==> config.mk <==
export PLATFORM = ihp-sg13g2
export DESIGN_NAME = dmac_ioregister_initiator_flat
export DESIGN_NICKNAME = d
export VERILOG_FILES = /design/src/rtl/dmac_ioregister_initiator_if.sv /design/src/rtl/dmac_ioregister_initiator.sv /design/src/flat_wrapper.sv
export SDC_FILE = /design/constraint.sdc
export NUM_CORES = 1
export LEC_CHECK = 0
export BUFFER_PORTS_ARGS = -buffer_cell sg13g2_buf_4
export CORE_AREA = 22 22 210 157
export CTS_BUF_LIST = sg13g2_buf_4 sg13g2_buf_8 sg13g2_buf_16
export CTS_CLUSTER_DIAMETER = 200
export DETAILED_ROUTE_END_ITERATION = 8
export DIE_AREA = 0 0 232 179
export PLACE_DENSITY = 0.91
export SLEW_MARGIN = 20
export SYNTH_ARGS = -nofsm -noshare
export SYNTH_HDL_FRONTEND = slang
export SYNTH_SLANG_ARGS = --single-unit
==> constraint.sdc <==
create_clock -name i_clk -period 4.1 [get_ports i_clk]
set_input_delay 0.41 -clock i_clk [delete_from_list [all_inputs] [get_ports i_clk]]
set_output_delay 0.41 -clock i_clk [all_outputs]
set_load 0.01 [all_outputs]
==> src/rtl/dmac_ioregister_initiator_if.sv <==
// Bus bundle for the DMAC I/O-register initiator: command port, address
// channel, write-data stream/FIFO push side, read-FIFO pop side/read stream.
interface dmac_ioregister_initiator_if #(
    parameter int W_D     = 32,
    parameter int W_EXT_A = 32,
    parameter int W_BLEN  = 9
);
    logic [W_EXT_A-1:0] cmd_addr;
    logic [W_EXT_A-1:0] cmd_size;
    logic               cmd_write;
    logic               cmd_valid;
    logic               cmd_ready;
    logic               busy;
    logic               done;

    logic [W_EXT_A-1:0] ext_addr;
    logic               ext_read_enable;
    logic               ext_write_enable;
    logic [W_BLEN-1:0]  ext_word_size;
    logic               ext_ready;

    logic [W_D-1:0]     src_data;
    logic               src_valid;
    logic               src_ready;

    logic [W_D-1:0]     ext_write_data;
    logic               ext_write_enq;
    logic               ext_write_almost_full;

    logic [W_D-1:0]     ext_read_data;
    logic               ext_read_deq;
    logic               ext_read_empty;

    logic [W_D-1:0]     dst_data;
    logic               dst_valid;
    logic               dst_ready;

    modport master (
        input  cmd_addr, cmd_size, cmd_write, cmd_valid,
        output cmd_ready, busy, done,
        output ext_addr, ext_read_enable, ext_write_enable, ext_word_size,
        input  ext_ready,
        input  src_data, src_valid,
        output src_ready,
        output ext_write_data, ext_write_enq,
        input  ext_write_almost_full,
        input  ext_read_data, ext_read_empty,
        output ext_read_deq,
        output dst_data, dst_valid,
        input  dst_ready
    );

    modport slave (
        output cmd_addr, cmd_size, cmd_write, cmd_valid,
        input  cmd_ready, busy, done,
        input  ext_addr, ext_read_enable, ext_write_enable, ext_word_size,
        output ext_ready,
        output src_data, src_valid,
        input  src_ready,
        input  ext_write_data, ext_write_enq,
        output ext_write_almost_full,
        output ext_read_data, ext_read_empty,
        input  ext_read_deq,
        input  dst_data, dst_valid,
        output dst_ready
    );
endinterface

==> src/rtl/dmac_ioregister_initiator.sv <==
// DMAC I/O-register initiator: takes one transfer command at a time, splits
// it into bursts limited by MAX_BURST_LEN and the 2^W_BOUNDARY_A-byte line,
// issues each burst on the address channel and moves the data words.
module dmac_ioregister_initiator #(
    parameter int W_D           = 32,
    parameter int W_EXT_A       = 32,
    parameter int W_BOUNDARY_A  = 12,
    parameter int W_BLEN        = 9,
    parameter int MAX_BURST_LEN = 256
) (
    input  logic i_clk,
    input  logic i_rst,
    dmac_ioregister_initiator_if.master bus
);
    localparam int BYTES = W_D / 8;
    localparam int ALIGN = $clog2(BYTES);
    // one bit wider than the boundary so a full line is representable
    localparam int WC    = W_BOUNDARY_A + 1;

    localparam logic [1:0] S_IDLE = 2'd0;
    localparam logic [1:0] S_CALC = 2'd1;
    localparam logic [1:0] S_ADDR = 2'd2;
    localparam logic [1:0] S_DATA = 2'd3;

    logic [1:0]         r_state;
    logic [W_EXT_A-1:0] r_addr;
    logic [W_EXT_A-1:0] r_remaining;
    logic               r_write;
    logic [W_BLEN-1:0]  r_blen;
    logic [W_BLEN-1:0]  r_beat;
    logic [W_EXT_A-1:0] r_ext_addr;
    logic [W_BLEN-1:0]  r_ext_word_size;
    logic               r_wen;
    logic               r_ren;
    logic               r_done;
    logic               r_busy;

    logic [WC-1:0]      w_line_bytes;
    logic [WC-1:0]      w_line_words;
    logic [WC-1:0]      w_cap;
    logic [W_BLEN-1:0]  w_blen;
    logic [W_EXT_A-1:0] w_align_mask;
    logic [W_EXT_A-1:0] w_burst_bytes;
    logic               w_in_data;
    logic               w_wr_go;
    logic               w_rd_valid;
    logic               w_rd_go;
    logic               w_xfer;

    // burst length: min(remaining, MAX_BURST_LEN, words left in the line)
    assign w_align_mask  = ~(W_EXT_A'(BYTES - 1));
    assign w_line_bytes  = (WC'(1) << W_BOUNDARY_A) - {1'b0, r_addr[W_BOUNDARY_A-1:0]};
    assign w_line_words  = w_line_bytes >> ALIGN;
    assign w_cap         = (w_line_words < WC'(MAX_BURST_LEN)) ? w_line_words : WC'(MAX_BURST_LEN);
    assign w_blen        = (r_remaining < W_EXT_A'(w_cap)) ? W_BLEN'(r_remaining) : W_BLEN'(w_cap);
    assign w_burst_bytes = W_EXT_A'(r_blen) << ALIGN;

    // data movement is only allowed once the burst request was accepted
    assign w_in_data  = (r_state == S_DATA);
    assign w_wr_go    = w_in_data && r_write && bus.src_valid && !bus.ext_write_almost_full;
    assign w_rd_valid = w_in_data && !r_write && !bus.ext_read_empty;
    assign w_rd_go    = w_rd_valid && bus.dst_ready;
    assign w_xfer     = w_wr_go || w_rd_go;

    assign bus.cmd_ready        = (r_state == S_IDLE);
    assign bus.busy             = r_busy;
    assign bus.done             = r_done;
    assign bus.ext_addr         = r_ext_addr;
    assign bus.ext_word_size    = r_ext_word_size;
    assign bus.ext_write_enable = r_wen;
    assign bus.ext_read_enable  = r_ren;
    assign bus.src_ready        = w_wr_go;
    assign bus.ext_write_enq    = w_wr_go;
    assign bus.ext_write_data   = bus.src_data;
    assign bus.dst_valid        = w_rd_valid;
    assign bus.dst_data         = bus.ext_read_data;
    assign bus.ext_read_deq     = w_rd_go;

    // command/burst sequencer with word and burst counters
    always_ff @(posedge i_clk or posedge i_rst) begin
        if (i_rst) begin
            r_state         <= S_IDLE;
            r_addr          <= '0;
            r_remaining     <= '0;
            r_write         <= 1'b0;
            r_blen          <= '0;
            r_beat          <= '0;
            r_ext_addr      <= '0;
            r_ext_word_size <= '0;
            r_wen           <= 1'b0;
            r_ren           <= 1'b0;
            r_done          <= 1'b0;
            r_busy          <= 1'b0;
        end else begin
            r_done <= 1'b0;
            case (r_state)
                S_IDLE: begin
                    if (bus.cmd_valid) begin
                        r_addr      <= bus.cmd_addr & w_align_mask;
                        r_remaining <= bus.cmd_size;
                        r_write     <= bus.cmd_write;
                        if (bus.cmd_size == '0) begin
                            r_done <= 1'b1;
                        end else begin
                            r_state <= S_CALC;
                            r_busy  <= 1'b1;
                        end
                    end
                end
                S_CALC: begin
                    r_blen          <= w_blen;
                    r_ext_addr      <= r_addr;
                    r_ext_word_size <= w_blen;
                    r_wen           <= r_write;
                    r_ren           <= !r_write;
                    r_state         <= S_ADDR;
                end
                S_ADDR: begin
                    if (bus.ext_ready) begin
                        r_wen   <= 1'b0;
                        r_ren   <= 1'b0;
                        r_beat  <= r_blen;
                        r_state <= S_DATA;
                    end
                end
                S_DATA: begin
                    if (w_xfer) begin
                        r_beat      <= r_beat - W_BLEN'(1);
                        r_remaining <= r_remaining - W_EXT_A'(1);
                        if (r_beat == W_BLEN'(1)) begin
                            r_addr <= r_addr + w_burst_bytes;
                            if (r_remaining == W_EXT_A'(1)) begin
                                r_state <= S_IDLE;
                                r_done  <= 1'b1;
                                r_busy  <= 1'b0;
                            end else begin
                                r_state <= S_CALC;
                            end
                        end
                    end
                end
                default: r_state <= S_IDLE;
            endcase
        end
    end
endmodule

==> src/flat_wrapper.sv <==
// flat-port wrapper written by rule: the top's interface ports become plain ports
module dmac_ioregister_initiator_flat 
#(
    parameter int W_D           = 32,
    parameter int W_EXT_A       = 32,
    parameter int W_BOUNDARY_A  = 12,
    parameter int W_BLEN        = 9,
    parameter int MAX_BURST_LEN = 256
)
  (i_clk, i_rst, bus_cmd_addr, bus_cmd_size, bus_cmd_write, bus_cmd_valid, bus_cmd_ready, bus_busy, bus_done, bus_ext_addr, bus_ext_read_enable, bus_ext_write_enable, bus_ext_word_size, bus_ext_ready, bus_src_data, bus_src_valid, bus_src_ready, bus_ext_write_data, bus_ext_write_enq, bus_ext_write_almost_full, bus_ext_read_data, bus_ext_read_empty, bus_ext_read_deq, bus_dst_data, bus_dst_valid, bus_dst_ready);
  dmac_ioregister_initiator_if #(.W_D(W_D), .W_EXT_A(W_EXT_A), .W_BLEN(W_BLEN)) bus_i ();
  input  logic i_clk;
  input  logic i_rst;
  input wire logic [$bits(bus_i.cmd_addr)-1:0] bus_cmd_addr;
  input wire logic [$bits(bus_i.cmd_size)-1:0] bus_cmd_size;
  input wire logic [$bits(bus_i.cmd_write)-1:0] bus_cmd_write;
  input wire logic [$bits(bus_i.cmd_valid)-1:0] bus_cmd_valid;
  output wire logic [$bits(bus_i.cmd_ready)-1:0] bus_cmd_ready;
  output wire logic [$bits(bus_i.busy)-1:0] bus_busy;
  output wire logic [$bits(bus_i.done)-1:0] bus_done;
  output wire logic [$bits(bus_i.ext_addr)-1:0] bus_ext_addr;
  output wire logic [$bits(bus_i.ext_read_enable)-1:0] bus_ext_read_enable;
  output wire logic [$bits(bus_i.ext_write_enable)-1:0] bus_ext_write_enable;
  output wire logic [$bits(bus_i.ext_word_size)-1:0] bus_ext_word_size;
  input wire logic [$bits(bus_i.ext_ready)-1:0] bus_ext_ready;
  input wire logic [$bits(bus_i.src_data)-1:0] bus_src_data;
  input wire logic [$bits(bus_i.src_valid)-1:0] bus_src_valid;
  output wire logic [$bits(bus_i.src_ready)-1:0] bus_src_ready;
  output wire logic [$bits(bus_i.ext_write_data)-1:0] bus_ext_write_data;
  output wire logic [$bits(bus_i.ext_write_enq)-1:0] bus_ext_write_enq;
  input wire logic [$bits(bus_i.ext_write_almost_full)-1:0] bus_ext_write_almost_full;
  input wire logic [$bits(bus_i.ext_read_data)-1:0] bus_ext_read_data;
  input wire logic [$bits(bus_i.ext_read_empty)-1:0] bus_ext_read_empty;
  output wire logic [$bits(bus_i.ext_read_deq)-1:0] bus_ext_read_deq;
  output wire logic [$bits(bus_i.dst_data)-1:0] bus_dst_data;
  output wire logic [$bits(bus_i.dst_valid)-1:0] bus_dst_valid;
  input wire logic [$bits(bus_i.dst_ready)-1:0] bus_dst_ready;
  assign bus_i.cmd_addr = bus_cmd_addr;
  assign bus_i.cmd_size = bus_cmd_size;
  assign bus_i.cmd_write = bus_cmd_write;
  assign bus_i.cmd_valid = bus_cmd_valid;
  assign bus_cmd_ready = bus_i.cmd_ready;
  assign bus_busy = bus_i.busy;
  assign bus_done = bus_i.done;
  assign bus_ext_addr = bus_i.ext_addr;
  assign bus_ext_read_enable = bus_i.ext_read_enable;
  assign bus_ext_write_enable = bus_i.ext_write_enable;
  assign bus_ext_word_size = bus_i.ext_word_size;
  assign bus_i.ext_ready = bus_ext_ready;
  assign bus_i.src_data = bus_src_data;
  assign bus_i.src_valid = bus_src_valid;
  assign bus_src_ready = bus_i.src_ready;
  assign bus_ext_write_data = bus_i.ext_write_data;
  assign bus_ext_write_enq = bus_i.ext_write_enq;
  assign bus_i.ext_write_almost_full = bus_ext_write_almost_full;
  assign bus_i.ext_read_data = bus_ext_read_data;
  assign bus_i.ext_read_empty = bus_ext_read_empty;
  assign bus_ext_read_deq = bus_i.ext_read_deq;
  assign bus_dst_data = bus_i.dst_data;
  assign bus_dst_valid = bus_i.dst_valid;
  assign bus_i.dst_ready = bus_dst_ready;
  dmac_ioregister_initiator #(.W_D(W_D), .W_EXT_A(W_EXT_A), .W_BOUNDARY_A(W_BOUNDARY_A), .W_BLEN(W_BLEN), .MAX_BURST_LEN(MAX_BURST_LEN)) u_core (.i_clk(i_clk), .i_rst(i_rst), .bus(bus_i));
endmodule
Yosys cells after proc, flatten, opt, wreduce, memory -nomap -nowiden
Index checks and enable logic that the tools add are counted.
Widths: inputs -> output; s select.
{"block": "word_totals", "rom_bits": 0, "latch_bits": 0, "reg_bits": 121, "in_bits": 137, "mem_bits_rw": 0, "n_memories": 0, "elab_cells": 84, "out_inout_bits": 114}
{"block": "classes", "div": 0, "mul": 0, "n_reduce_logical": 22, "n_addsub": 4, "order_cmp": 2, "shifts": 0, "eq_ne": 11, "n_mux": 34, "n_bitwise": 0}
{"operator": "$mux 32", "count": 5}
{"operator": "$pmux 32 s2", "count": 2}
{"operator": "$add 32x11->32", "count": 1}
{"operator": "$eq 32x1->1 const B", "count": 1}
{"operator": "$logic_not 32->1", "count": 1}
{"operator": "$lt 32x13->1", "count": 1}
{"operator": "$sub 32x1->32 const B", "count": 1}
{"operator": "$mux 9", "count": 3}
{"operator": "$pmux 9 s2", "count": 1}
{"operator": "$sub 13x12->13 const A", "count": 1}
{"operator": "$mux 1", "count": 12}
{"operator": "$ne 2x2->1 const B", "count": 6}
{"operator": "$lt 11x9->1 const B", "count": 1}
{"operator": "$mux 11", "count": 1}
{"operator": "$mux 2", "count": 5}
{"operator": "$eq 9x1->1 const B", "count": 1}
{"operator": "$sub 9x1->9 const B", "count": 1}
{"operator": "$pmux 1 s2", "count": 4}
{"operator": "$pmux 2 s4", "count": 1}
{"operator": "$logic_and 1x1->1", "count": 6}
{"operator": "$reduce_and 3->1", "count": 2}
{"operator": "$reduce_and 6->1", "count": 1}
{"operator": "$reduce_bool 2->1", "count": 3}
{"operator": "$reduce_and 5->1", "count": 1}
{"operator": "7 further kinds", "count": 11}

Logic depth before layout (Yosys ltp)
Gate-level depths: netlist of run 1.
{"block": "logic_depth", "depth_word": 7, "ltp_mapped": 12, "mapped_depth_nobuf": 8}

Least setup slack after synthesis of run 1
Ideal clock, no wire load.
{"block": "synth_timing", "kind": "reg2reg", "from": "register, netlist name u_core.bus.ext_word_size[0]", "to": "register u_core.r_addr[22]", "path_stages_with_launch": 10, "n_path_buf": 1, "setup_time_ns": 0.124, "path_slack_ns": 2.510, "synth_period_minus_slack_ns": 1.590, "arrival_time_ns": 1.467, "t_required_ns": 3.976, "path_cell_list": "dfrbpq_1 > a22oi_1 > or4_1 > a221oi_1 > and2_1 > or3_2 > buf_8 > nand3_1 > and3_1 > or4_1"}
{"element": "end signal, assigned", "line": "dmac_ioregister_initiator.sv:99", "source": "r_addr <= bus.cmd_addr & w_align_mask;"}
{"element": "end signal, assigned", "line": "dmac_ioregister_initiator.sv:131", "source": "r_addr <= r_addr + w_burst_bytes;"}
{"element": "end, declared", "line": "dmac_ioregister_initiator.sv:26", "source": "logic [W_EXT_A-1:0] r_addr;"}

Worst setup path after layout of run 1
{"block": "layout_timing", "from": "register u_core.r_addr[3]", "to": "register u_core.r_addr[22]"}
{"block": "layout_between", "elab_chain_len": 4}
{"element": "$add 32x11->32", "line": "dmac_ioregister_initiator.sv:131"}
{"element": "$mux 32", "line": "dmac_ioregister_initiator.sv:130", "source": "if (r_beat == W_BLEN'(1)) begin"}
{"element": "$mux 32", "line": "dmac_ioregister_initiator.sv:127", "source": "if (w_xfer) begin"}
{"element": "$pmux 32 s2", "line": "dmac_ioregister_initiator.sv:96", "source": "case (r_state)"}
Every way passes these cells. The select of a mux whose other input is x is not followed.
A chain may end at the register's enable or synchronous reset.

==> results.cfg, run 1 <==
[clock_tree]
ctsHoldBuffers = 0
cts_tree = done
root_buffer = buf_8
clk_latency_ps = 370
clock_sinks = 117
clk_pin_slew_worst_paths_ps = 20
cts_htree_levels = 5
cts_resized = 0
cts_setup_buffers = 0
cts_made_buffers = 49
cts.path.max_buffers = 3

[critical_path]
crit_fanout = 8
cp_slowest_stage_delay_ps = 290
crit_family = simple AND/OR/NAND/NOR gates
path_class = reg2reg
endpoint_kind = flop
crit_path_top_delay_cell = a221oi_1
startpoint_type = flop
cp.arrival_ps = 2420
crit_buf_inv = 2
cp.required_ps = 4340
crit_chain = buf_1 -> a22oi_1 -> or4_1 -> a221oi_1 -> and2_1 -> or3_2 -> buf_1 -> nand3_1 -> and3_1 -> or4_1

[logic_synthesis]
ys_top_cells_by_area = dfrbpq_1 41%, o21ai_1 9.0%, buf_1 6.5%, nand2_1 4.4%, mux2_1 3.7%
synth_cell_types = 38
synthesis.instances = 992
synth_seq_area_share = 0.4077
avgSynthCellArea_sq_um = 14.18
synth.ff_latch_count = 117
yosys.area.top_type = dfrbpq_1
yosysWarnings = 1
netlist_area_sq_um = 14060
synth_top_cell_area_share = 0.4077

[power]
p_sw_mw = 1.746
p_int_mw = 3.969
clock_power_share = 0.286
p_leak_nw = 647.1
comb_power_share = 0.290
peakVddDrop_mv = 3.458
power.density_nw_per_um2 = 344.6
netSwitchingFraction = 0.3055
pwr-share-seq = 0.424

[floorplan]
well_tap_count = 0
dieArea_sq_um = 41530
rows = 35
start_util = 0.5663
core_sq_um = 24830
ios = 251
dieWidth_um = 232
die_y_um = 179

[outcome]
violations = max-fanout violations
status = complete, but fails checks

[drt]
num_vias = 7630
dr.pass1.iters = 5
avgViaCountPerCell = 6.930
totalWireLength_um = 32580
drt_iter0_drc = 488
ant_nets = 0
wl_per_cell_um = 29.59
drc = 0

[placed_design]
dp_cells = 1041
io_buffers = 118
gp_congestion = 0.5688
hpwl_um = 24680

[sta]
worst_pin_slew_ps = 422.4
drv_fanout = 1
slew_viol_final = 0
period_share = 0.5305
setup_violations = 0
clock_skew_ps = 8.432
relSlewSlack = 0.8315
finalSetupTns_ps = 0
period_minus_slack_ps = 2175
hold_viol = 0
rsz0062_at_grt = false
timing.fmax_ghz = 0.4597

[global_route]
grt_pass1_wl_um = 50370
grt_usage = 0.1035
antenna_found_initial = 0
first_global_vias = 7377
grt_overflow_total = 0
grt_max_degree = 17

[layout]
drive_above_1_share = 0.1671
n_fill_cell = 1166
diodes = 0
stdcell_count = 1101
regArea_sq_um = 5732
multiInputGateArea_sq_um = 6668
fin_nets = 1229
area_delta_synth_final_pct = 17.95

[min_path]
hold_class = in2reg

[job]
maxCapViolations = 0
through the flow:
step	worst slack [ps]	instance area, sq um	utilization	hold WS [ps]	power, mW
floorplan	1477	14070	-	269.5	3.547
global placement	1943	15020	0.6050	275.2	3.946
detailed placement	1863	15020	0.6050	280.5	4.030
CTS	1970	16590	0.6680	212.6	5.686
global route	1779	16590	0.6680	218.8	5.982
finish	1925	16590	0.6680	235.9	5.716
area by class of cell:
type | instances | area share
Multi-Input combinational cell | 669 | 0.4020
Sequential cell | 117 | 0.3456
Timing Repair Buffer | 206 | 0.1418
Clock buffer | 49 | 0.09069
Inverter | 47 | 0.01543
Clock inverter | 11 | 0.003610
Tie cell | 2 | 0.0008752
synthesized netlist by cell type:
cell,number
o21ai_1,139
buf_1,126
dfrbpq_1,117
nand2_1,86
nor2_1,67
a21oi_1,55
inv_1,47
nand3_1,46
a22oi_1,38
and2_1,30
mux2_1,29
nor3_1,23
nor4_1,20
nand4_1,19
buf_2,17
a21o_1,13
a221oi_1,13
nand2b_1,13
xnor2_1,10
buf_8,9
nand3b_1,9
and3_1,8
or2_1,8
or3_1,8
or4_1,7
nor4_2,6
buf_4,5
and4_1,4
nor2b_1,4
nor3_2,4
xor2_1,3
a21oi_2,2
nor2_2,2
and4_2,1
buf_16,1
nand2_2,1
or3_2,1
tielo,1
cells by family (layout without fill, tap and decap cells):
logic type,after synthesis,after routing,share of synthesized area
AO/OA/AOI/OAI,260,260,0.1817
XOR/XNOR,13,13,0.01342
buffers and inverters,205,313,0.1177
flip-flops,117,117,0.4077
multiplexers,29,29,0.03742
other,1,2,0.0005162
AND/OR/NAND/NOR,367,367,0.2416
path summary, 6_finish.rpt:
check	from	endpoint	slack (ps)	cells after the start
min in group asynchronous	i_rst	u_core.r_remaining[19]	290	2
worst min register to register	u_core.bus.ext_addr[21]	u_core.bus.ext_addr[21]	280	2
worst max-delay path	u_core.r_addr[3]	u_core.r_addr[22]	1920	10
worst min-delay path	bus_cmd_addr[21]	u_core.r_addr[21]	240	3
worst max register to register	u_core.r_addr[3]	u_core.r_addr[22]	1920	10
max in group asynchronous	i_rst	u_core.bus.ext_addr[27]	2750	6
power by group through the flow:
stage	clock [mW]	sequential, mW	combinational [mW]
6_report	1.64	2.42	1.66
5_1_grt	1.70	2.46	1.82
4_1_cts	1.64	2.42	1.63
3_5_place_dp	0	2.43	1.60
3_3_place_gp	0	2.41	1.54
2_1_floorplan	0	2.31	1.24
registers in the layout, indices dropped and copies added, names as in the netlist:
register                     cells
u_core.bus.done                  1
u_core.bus.ext_write_enable      1
u_core.bus.busy                  1
u_core.bus.ext_word_size         9
u_core.r_write                   1
u_core.r_addr                   30
u_core.r_state                   2
u_core.bus.ext_read_enable       1
u_core.r_beat                    9
u_core.bus.ext_addr             30
u_core.r_remaining              32
layer usage:
layer | vias up | wire [um] | part of all wire | GRT usage
Metal5 | - | 65 | 0.0020 | 0
Metal4 | 15 | 1671 | 0.051 | 0.001633
Metal3 | 344 | 15410 | 0.47 | 0.1783
Metal2 | 3573 | 15430 | 0.47 | 0.2419
Metal1 | 3698 | - | - | -
tightest hold or removal path, cell delays in order:
cell	delay [ps]
buf_4	60
nand2_1	30
nand3_1	60
cells in the final DEF, fill, tap and decap left out:
| cell | instances |
|---|---|
| xor2_1 | 3 |
| a221oi_1 | 13 |
| tielo | 2 |
| or3_1 | 8 |
| a21oi_2 | 2 |
| mux2_1 | 29 |
| or3_2 | 1 |
| nor4_2 | 6 |
| nand3b_1 | 9 |
| a21o_1 | 13 |
| nor2_2 | 2 |
| nor2_1 | 67 |
| nand4_1 | 19 |
| and4_2 | 1 |
| nand2_2 | 1 |
| and4_1 | 4 |
| o21ai_1 | 139 |
| and2_1 | 30 |
| inv_1 | 58 |
| nor3_2 | 4 |
| nor4_1 | 20 |
| buf_16 | 16 |
| nor2b_1 | 4 |
| or4_1 | 7 |
| dfrbpq_1 | 117 |
| or2_1 | 8 |
| a22oi_1 | 38 |
| buf_1 | 88 |
| nand2_1 | 86 |
| a21oi_1 | 55 |
| buf_8 | 33 |
| nor3_1 | 23 |
| nand3_1 | 46 |
| xnor2_1 | 10 |
| and3_1 | 8 |
| nand2b_1 | 13 |
| buf_4 | 118 |
No activity file was read; power rests on OpenSTA's default activity.
==> run 2: changes to the inputs <==
- CORE_AREA: 22 22 210 157 -> 22 22 216 162
- DIE_AREA: 0 0 232 179 -> 0 0 238 184
- PLACE_DENSITY: 0.91 -> 0.86
- clock period: 4.1 -> 2.25 ns (I/O delays scaled with it)
==> results.cfg, run 2 (synthesized netlist as in run 1, its figures left out) <==
[layout]
n_fill_cell = 1336
diodes = 0
fin_nets = 1236
mostFrequentLayoutCell = o21ai_1
area_delta_synth_final_pct = 18.71
drive_above_1_share = 0.1742
multiInputGateArea_sq_um = 6668
utilization = 0.6326
regArea_sq_um = 5732
largest_reg_flops = 32
layout.cells.most_common_list = 139 x o21ai_1, 120 x buf_4, 117 x dfrbpq_1
top_register = u_core.r_remaining

[sta]
rsz0062_at_grt = false
finalSetupTns_ps = 0
relSlewSlack = 0.8399
slew_viol_final = 0
period_minus_slack_ps = 2013
worst_pin_slew_ps = 401.4
clock_skew_ps = 13.44
period_share = 0.8948
drv_fanout = 1
layout_setup_ws_ps = 236.8
timing.fmax_ghz = 0.4967
hold_viol = 0
setup_violations = 0
hold_ws_ps = 51.57

[job]
maxCapViolations = 0

[floorplan]
rows = 36
core_sq_um = 26390
well_tap_count = 0
ios = 251
dieWidth_um = 238
dieArea_sq_um = 43790
start_util = 0.5329
die_y_um = 184

[power]
power.density_nw_per_um2 = 627.4
p_leak_nw = 731.5
peakVddDrop_mv = 9.266
power_mw = 10.47

[clock_tree]
cts_htree_levels = 5
cts_resized = 0
clk_latency_ps = 370
cts_made_buffers = 49
cts_tree = done
clock_sinks = 117
cts.path.max_buffers = 3
cts_setup_buffers = 0
clk_pin_slew_worst_paths_ps = 20
root_buffer = buf_8
ctsHoldBuffers = 0

[placed_design]
post-place-ws_ps = 387.0
io_buffers = 118
hpwl_um = 25200
gp_congestion = 0.5559

[drt]
wl_metal3_um = 16150
wl_metal4_um = 1532
totalWireLength_um = 33200
ant_nets = 0
num_vias = 7566
wl_per_cell_um = 29.96
avgViaCountPerCell = 6.829
drc = 0
drt_iter0_drc = 455
wl_metal2_um = 15510
dr.pass1.iters = 4

[critical_path]
endpoint_kind = primary output
cp.arrival_ps = 1790
crit_chain = buf_1 -> nand2_1 -> buf_1 -> buf_1 -> nor3_1 -> and2_1 -> buf_4
startpoint_type = flop
crit_fanout = 8
worst_path_most_repeated_cell = buf_1
cp.required_ps = 2030
path_class = reg2out
crit_path_top_delay_cell = nand2_1
cp_slowest_stage_delay_ps = 260

[outcome]
violations = max-fanout violations
status = complete, but fails checks

[global_route]
grt_overflow_total = 0
antenna_found_initial = 0
grt_max_degree = 17
first_global_vias = 7610
grt_usage = 0.09808
grt_pass1_wl_um = 50920

[min_path]
hold_class = in2reg
==> run 2: cell types whose count changed in the layout (fill, tap and decap cells not counted), sizes merged <==
| cell | before | now |
|---|---|---|
| buf | 255 | 262 |
==> run 2: per-layer routing <==
layer / vias to the layer above / share of wire / track usage
Metal5: - / 0.00030 / 0
Metal4: 3 / 0.046 / 0.001825
Metal2: 3532 / 0.47 / 0.2242
Metal1: 3721 / - / -
Metal3: 310 / 0.49 / 0.1722
==> run 2: worst max-delay path: cells and delay by family, from the launching register on <==
kind | cells | cell delay (ps)
buffers and inverters | 4 | 650
AND/OR/NAND/NOR | 3 | 540
flip-flops | 1 | 230
==> run 2: path summary, 6_finish.rpt <==
kind / start / endpoint / slack (ps) / cells after the start
max: u_core.r_state[0] / bus_ext_read_deq / 240 / 7
max in group asynchronous: i_rst / u_core.bus.ext_addr[8] / 1420 / 5
min: bus_cmd_valid / u_core.bus.done / 50 / 3
min reg2reg: u_core.bus.ext_addr[3] / u_core.bus.ext_addr[3] / 290 / 2
min in group asynchronous: i_rst / u_core.r_remaining[20] / 140 / 2
max reg2reg: u_core.bus.ext_word_size[5] / u_core.r_addr[30] / 350 / 9
==> run 2: per-stage QoR <==
stage	area [sq um]	cells
after detailed placement	15130	1048
final	16690	1108
after global placement	15130	1048
after floorplan	14070	993
after CTS	16690	1108
after global routing	16690	1108
==> run 2: power by group <==
group,switching [mW],internal (mW)
sequential,0.554,3.88
combinational,1.79,1.28
clock,0.855,2.12
total,3.20,7.28
==> run 2: layout make-up <==
type | instances | share of cell area
clock buffer | 49 | 0.09011
clock inverter | 11 | 0.003587
inverter | 47 | 0.01543
multi-input combinational | 669 | 0.3995
sequential | 117 | 0.3434
tie | 2 | 0.0008696
timing repair buffer | 213 | 0.1472
==> run 3: changes to the inputs <==
- CELL_PAD_IN_SITES_DETAIL_PLACEMENT: unset -> 1
- CELL_PAD_IN_SITES_GLOBAL_PLACEMENT: unset -> 2
- CORE_AREA: 22 22 216 162 -> 22 22 270 199
- DIE_AREA: 0 0 238 184 -> 0 0 292 221
==> results.cfg, run 3 (synthesized netlist as in run 1, its figures left out) <==
[sta]
timing.fmax_ghz = 0.5000
rsz0062_at_grt = false
hold_ws_ps = 30.79
relSlewSlack = 0.8099
clock_skew_ps = 5.617
slew_viol_final = 0
worst_pin_slew_ps = 476.7
period_share = 0.8890
drv_fanout = 1
hold_viol = 0
period_minus_slack_ps = 2000
layout_setup_ws_ps = 249.8
setup_violations = 0
finalSetupTns_ps = 0

[clock_tree]
cts_htree_levels = 5
cts.path.max_buffers = 3
ctsHoldBuffers = 0
cts_resized = 0
clock_sinks = 117
clk_latency_ps = 370
cts_setup_buffers = 0
clk_pin_slew_worst_paths_ps = 20
cts_tree = done
root_buffer = buf_8
cts_made_buffers = 49

[layout]
largest_reg_flops = 32
mostFrequentLayoutCell = o21ai_1
area_delta_synth_final_pct = 18.77
top_register = u_core.r_remaining
utilization = 0.3878
drive_above_1_share = 0.1698
layout.cells.most_common_list = 139 x o21ai_1, 119 x buf_4, 117 x dfrbpq_1
diodes = 0
fin_nets = 1241

[floorplan]
core_sq_um = 43070
start_util = 0.3265
die_y_um = 221
rows = 46
well_tap_count = 0
dieArea_sq_um = 64530
dieWidth_um = 292
ios = 251

[drt]
dr.pass1.iters = 4
drc = 0
wl_metal4_um = 490
num_vias = 7222
wl_metal2_um = 17720
ant_nets = 0
wl_per_cell_um = 33.11
avgViaCountPerCell = 6.489
drt_iter0_drc = 261
wl_metal3_um = 18640
totalWireLength_um = 36850

[critical_path]
crit_family = simple AND/OR/NAND/NOR gates
path_class = reg2reg
endpoint_kind = flop
worst_path_most_repeated_cell = a221oi_1
crit_fanout = 8
cp.arrival_ps = 2230
crit_chain = a22oi_1 -> or4_1 -> a221oi_1 -> and2_1 -> nor3_2 -> nor2_2 -> buf_1 -> nand3_1 -> a221oi_1
crit_buf_inv = 1
cp_slowest_stage_delay_ps = 340
startpoint_type = flop
crit_path_top_delay_cell = a221oi_1
cp.required_ps = 2480

[outcome]
violations = max-fanout violations
status = complete, but fails checks

[power]
comb_power_share = 0.295
pwr-share-seq = 0.421
netSwitchingFraction = 0.3086
p_sw_mw = 3.242
clock_power_share = 0.284
peakVddDrop_mv = 7.782
p_leak_nw = 1658
p_int_mw = 7.262
power.density_nw_per_um2 = 629.0
power_mw = 10.51

[global_route]
grt_usage = 0.07478
grt_max_degree = 17
first_global_vias = 7853
grt_overflow_total = 0
antenna_found_initial = 0
grt_pass1_wl_um = 55740

[placed_design]
post-place-ws_ps = 275.1
io_buffers = 118
gp_congestion = 0.5324
hpwl_um = 29160

[min_path]
hold_class = in2reg

[job]
maxCapViolations = 0
-- run 3: changes by cell type in the layout (fill, tap and decap cells not counted), sizes merged --
| cell | delta |
|---|---|
| buf | +5 |
-- run 3: per-layer routing --
layer,up-vias,global-route usage,share of wire
Metal3,75,0.1365,0.51
Metal5,-,0,0
Metal1,3732,-,-
Metal4,0,0.001151,0.013
Metal2,3415,0.1640,0.48
-- run 3: metrics by stage --
stage | cell area, sq um | instances
after floorplan | 14070 | 993
after global placement | 15140 | 1053
after detailed placement | 15140 | 1053
after CTS | 16700 | 1113
after global routing | 16700 | 1113
final | 16700 | 1113
-- run 3: final cells by class --
cell class              count  area [sq um]
inverters                  47         257.6
repair buffers            218          2466
clock inverters            11         59.88
multi-input cells         669          6668
tie cells                   2         14.52
fillers                  3052         26370
clock buffers              49          1504
flip-flops and latches    117          5732
-- run 3: power groups by stage --
| stage | clock, mW | combinational (mW) | sequential [mW] |
|---|---|---|---|
| final | 2.99 | 3.10 | 4.42 |
| after global routing | 3.12 | 3.44 | 4.51 |
| after CTS | 3.00 | 3.10 | 4.43 |
| after detailed placement | 0 | 3.08 | 4.44 |
| after global placement | 0 | 2.99 | 4.42 |
| after floorplan | 0 | 2.26 | 4.19 |
-- run 3: path summary, 6_finish.rpt --
path                            depth (start not counted)                          end  slack (ps)                     from
worst min register to register                          2      u_core.bus.ext_addr[11]         290  u_core.bus.ext_addr[11]
worst min-delay path                                    3        u_core.r_remaining[0]          30          bus_cmd_size[0]
worst max-delay path                                    9            u_core.r_addr[30]         250         u_core.r_addr[3]
min in group asynchronous                               2            u_core.r_addr[22]         130                    i_rst
worst max register to register                          9            u_core.r_addr[30]         250         u_core.r_addr[3]
max in group asynchronous                               5  u_core.bus.ext_write_enable        1430                    i_rst
-- run 3: tightest hold or removal path, delay by kind of cell --
family	cells	cell delay, ps
buf+inv	1	60
simple gates	2	70
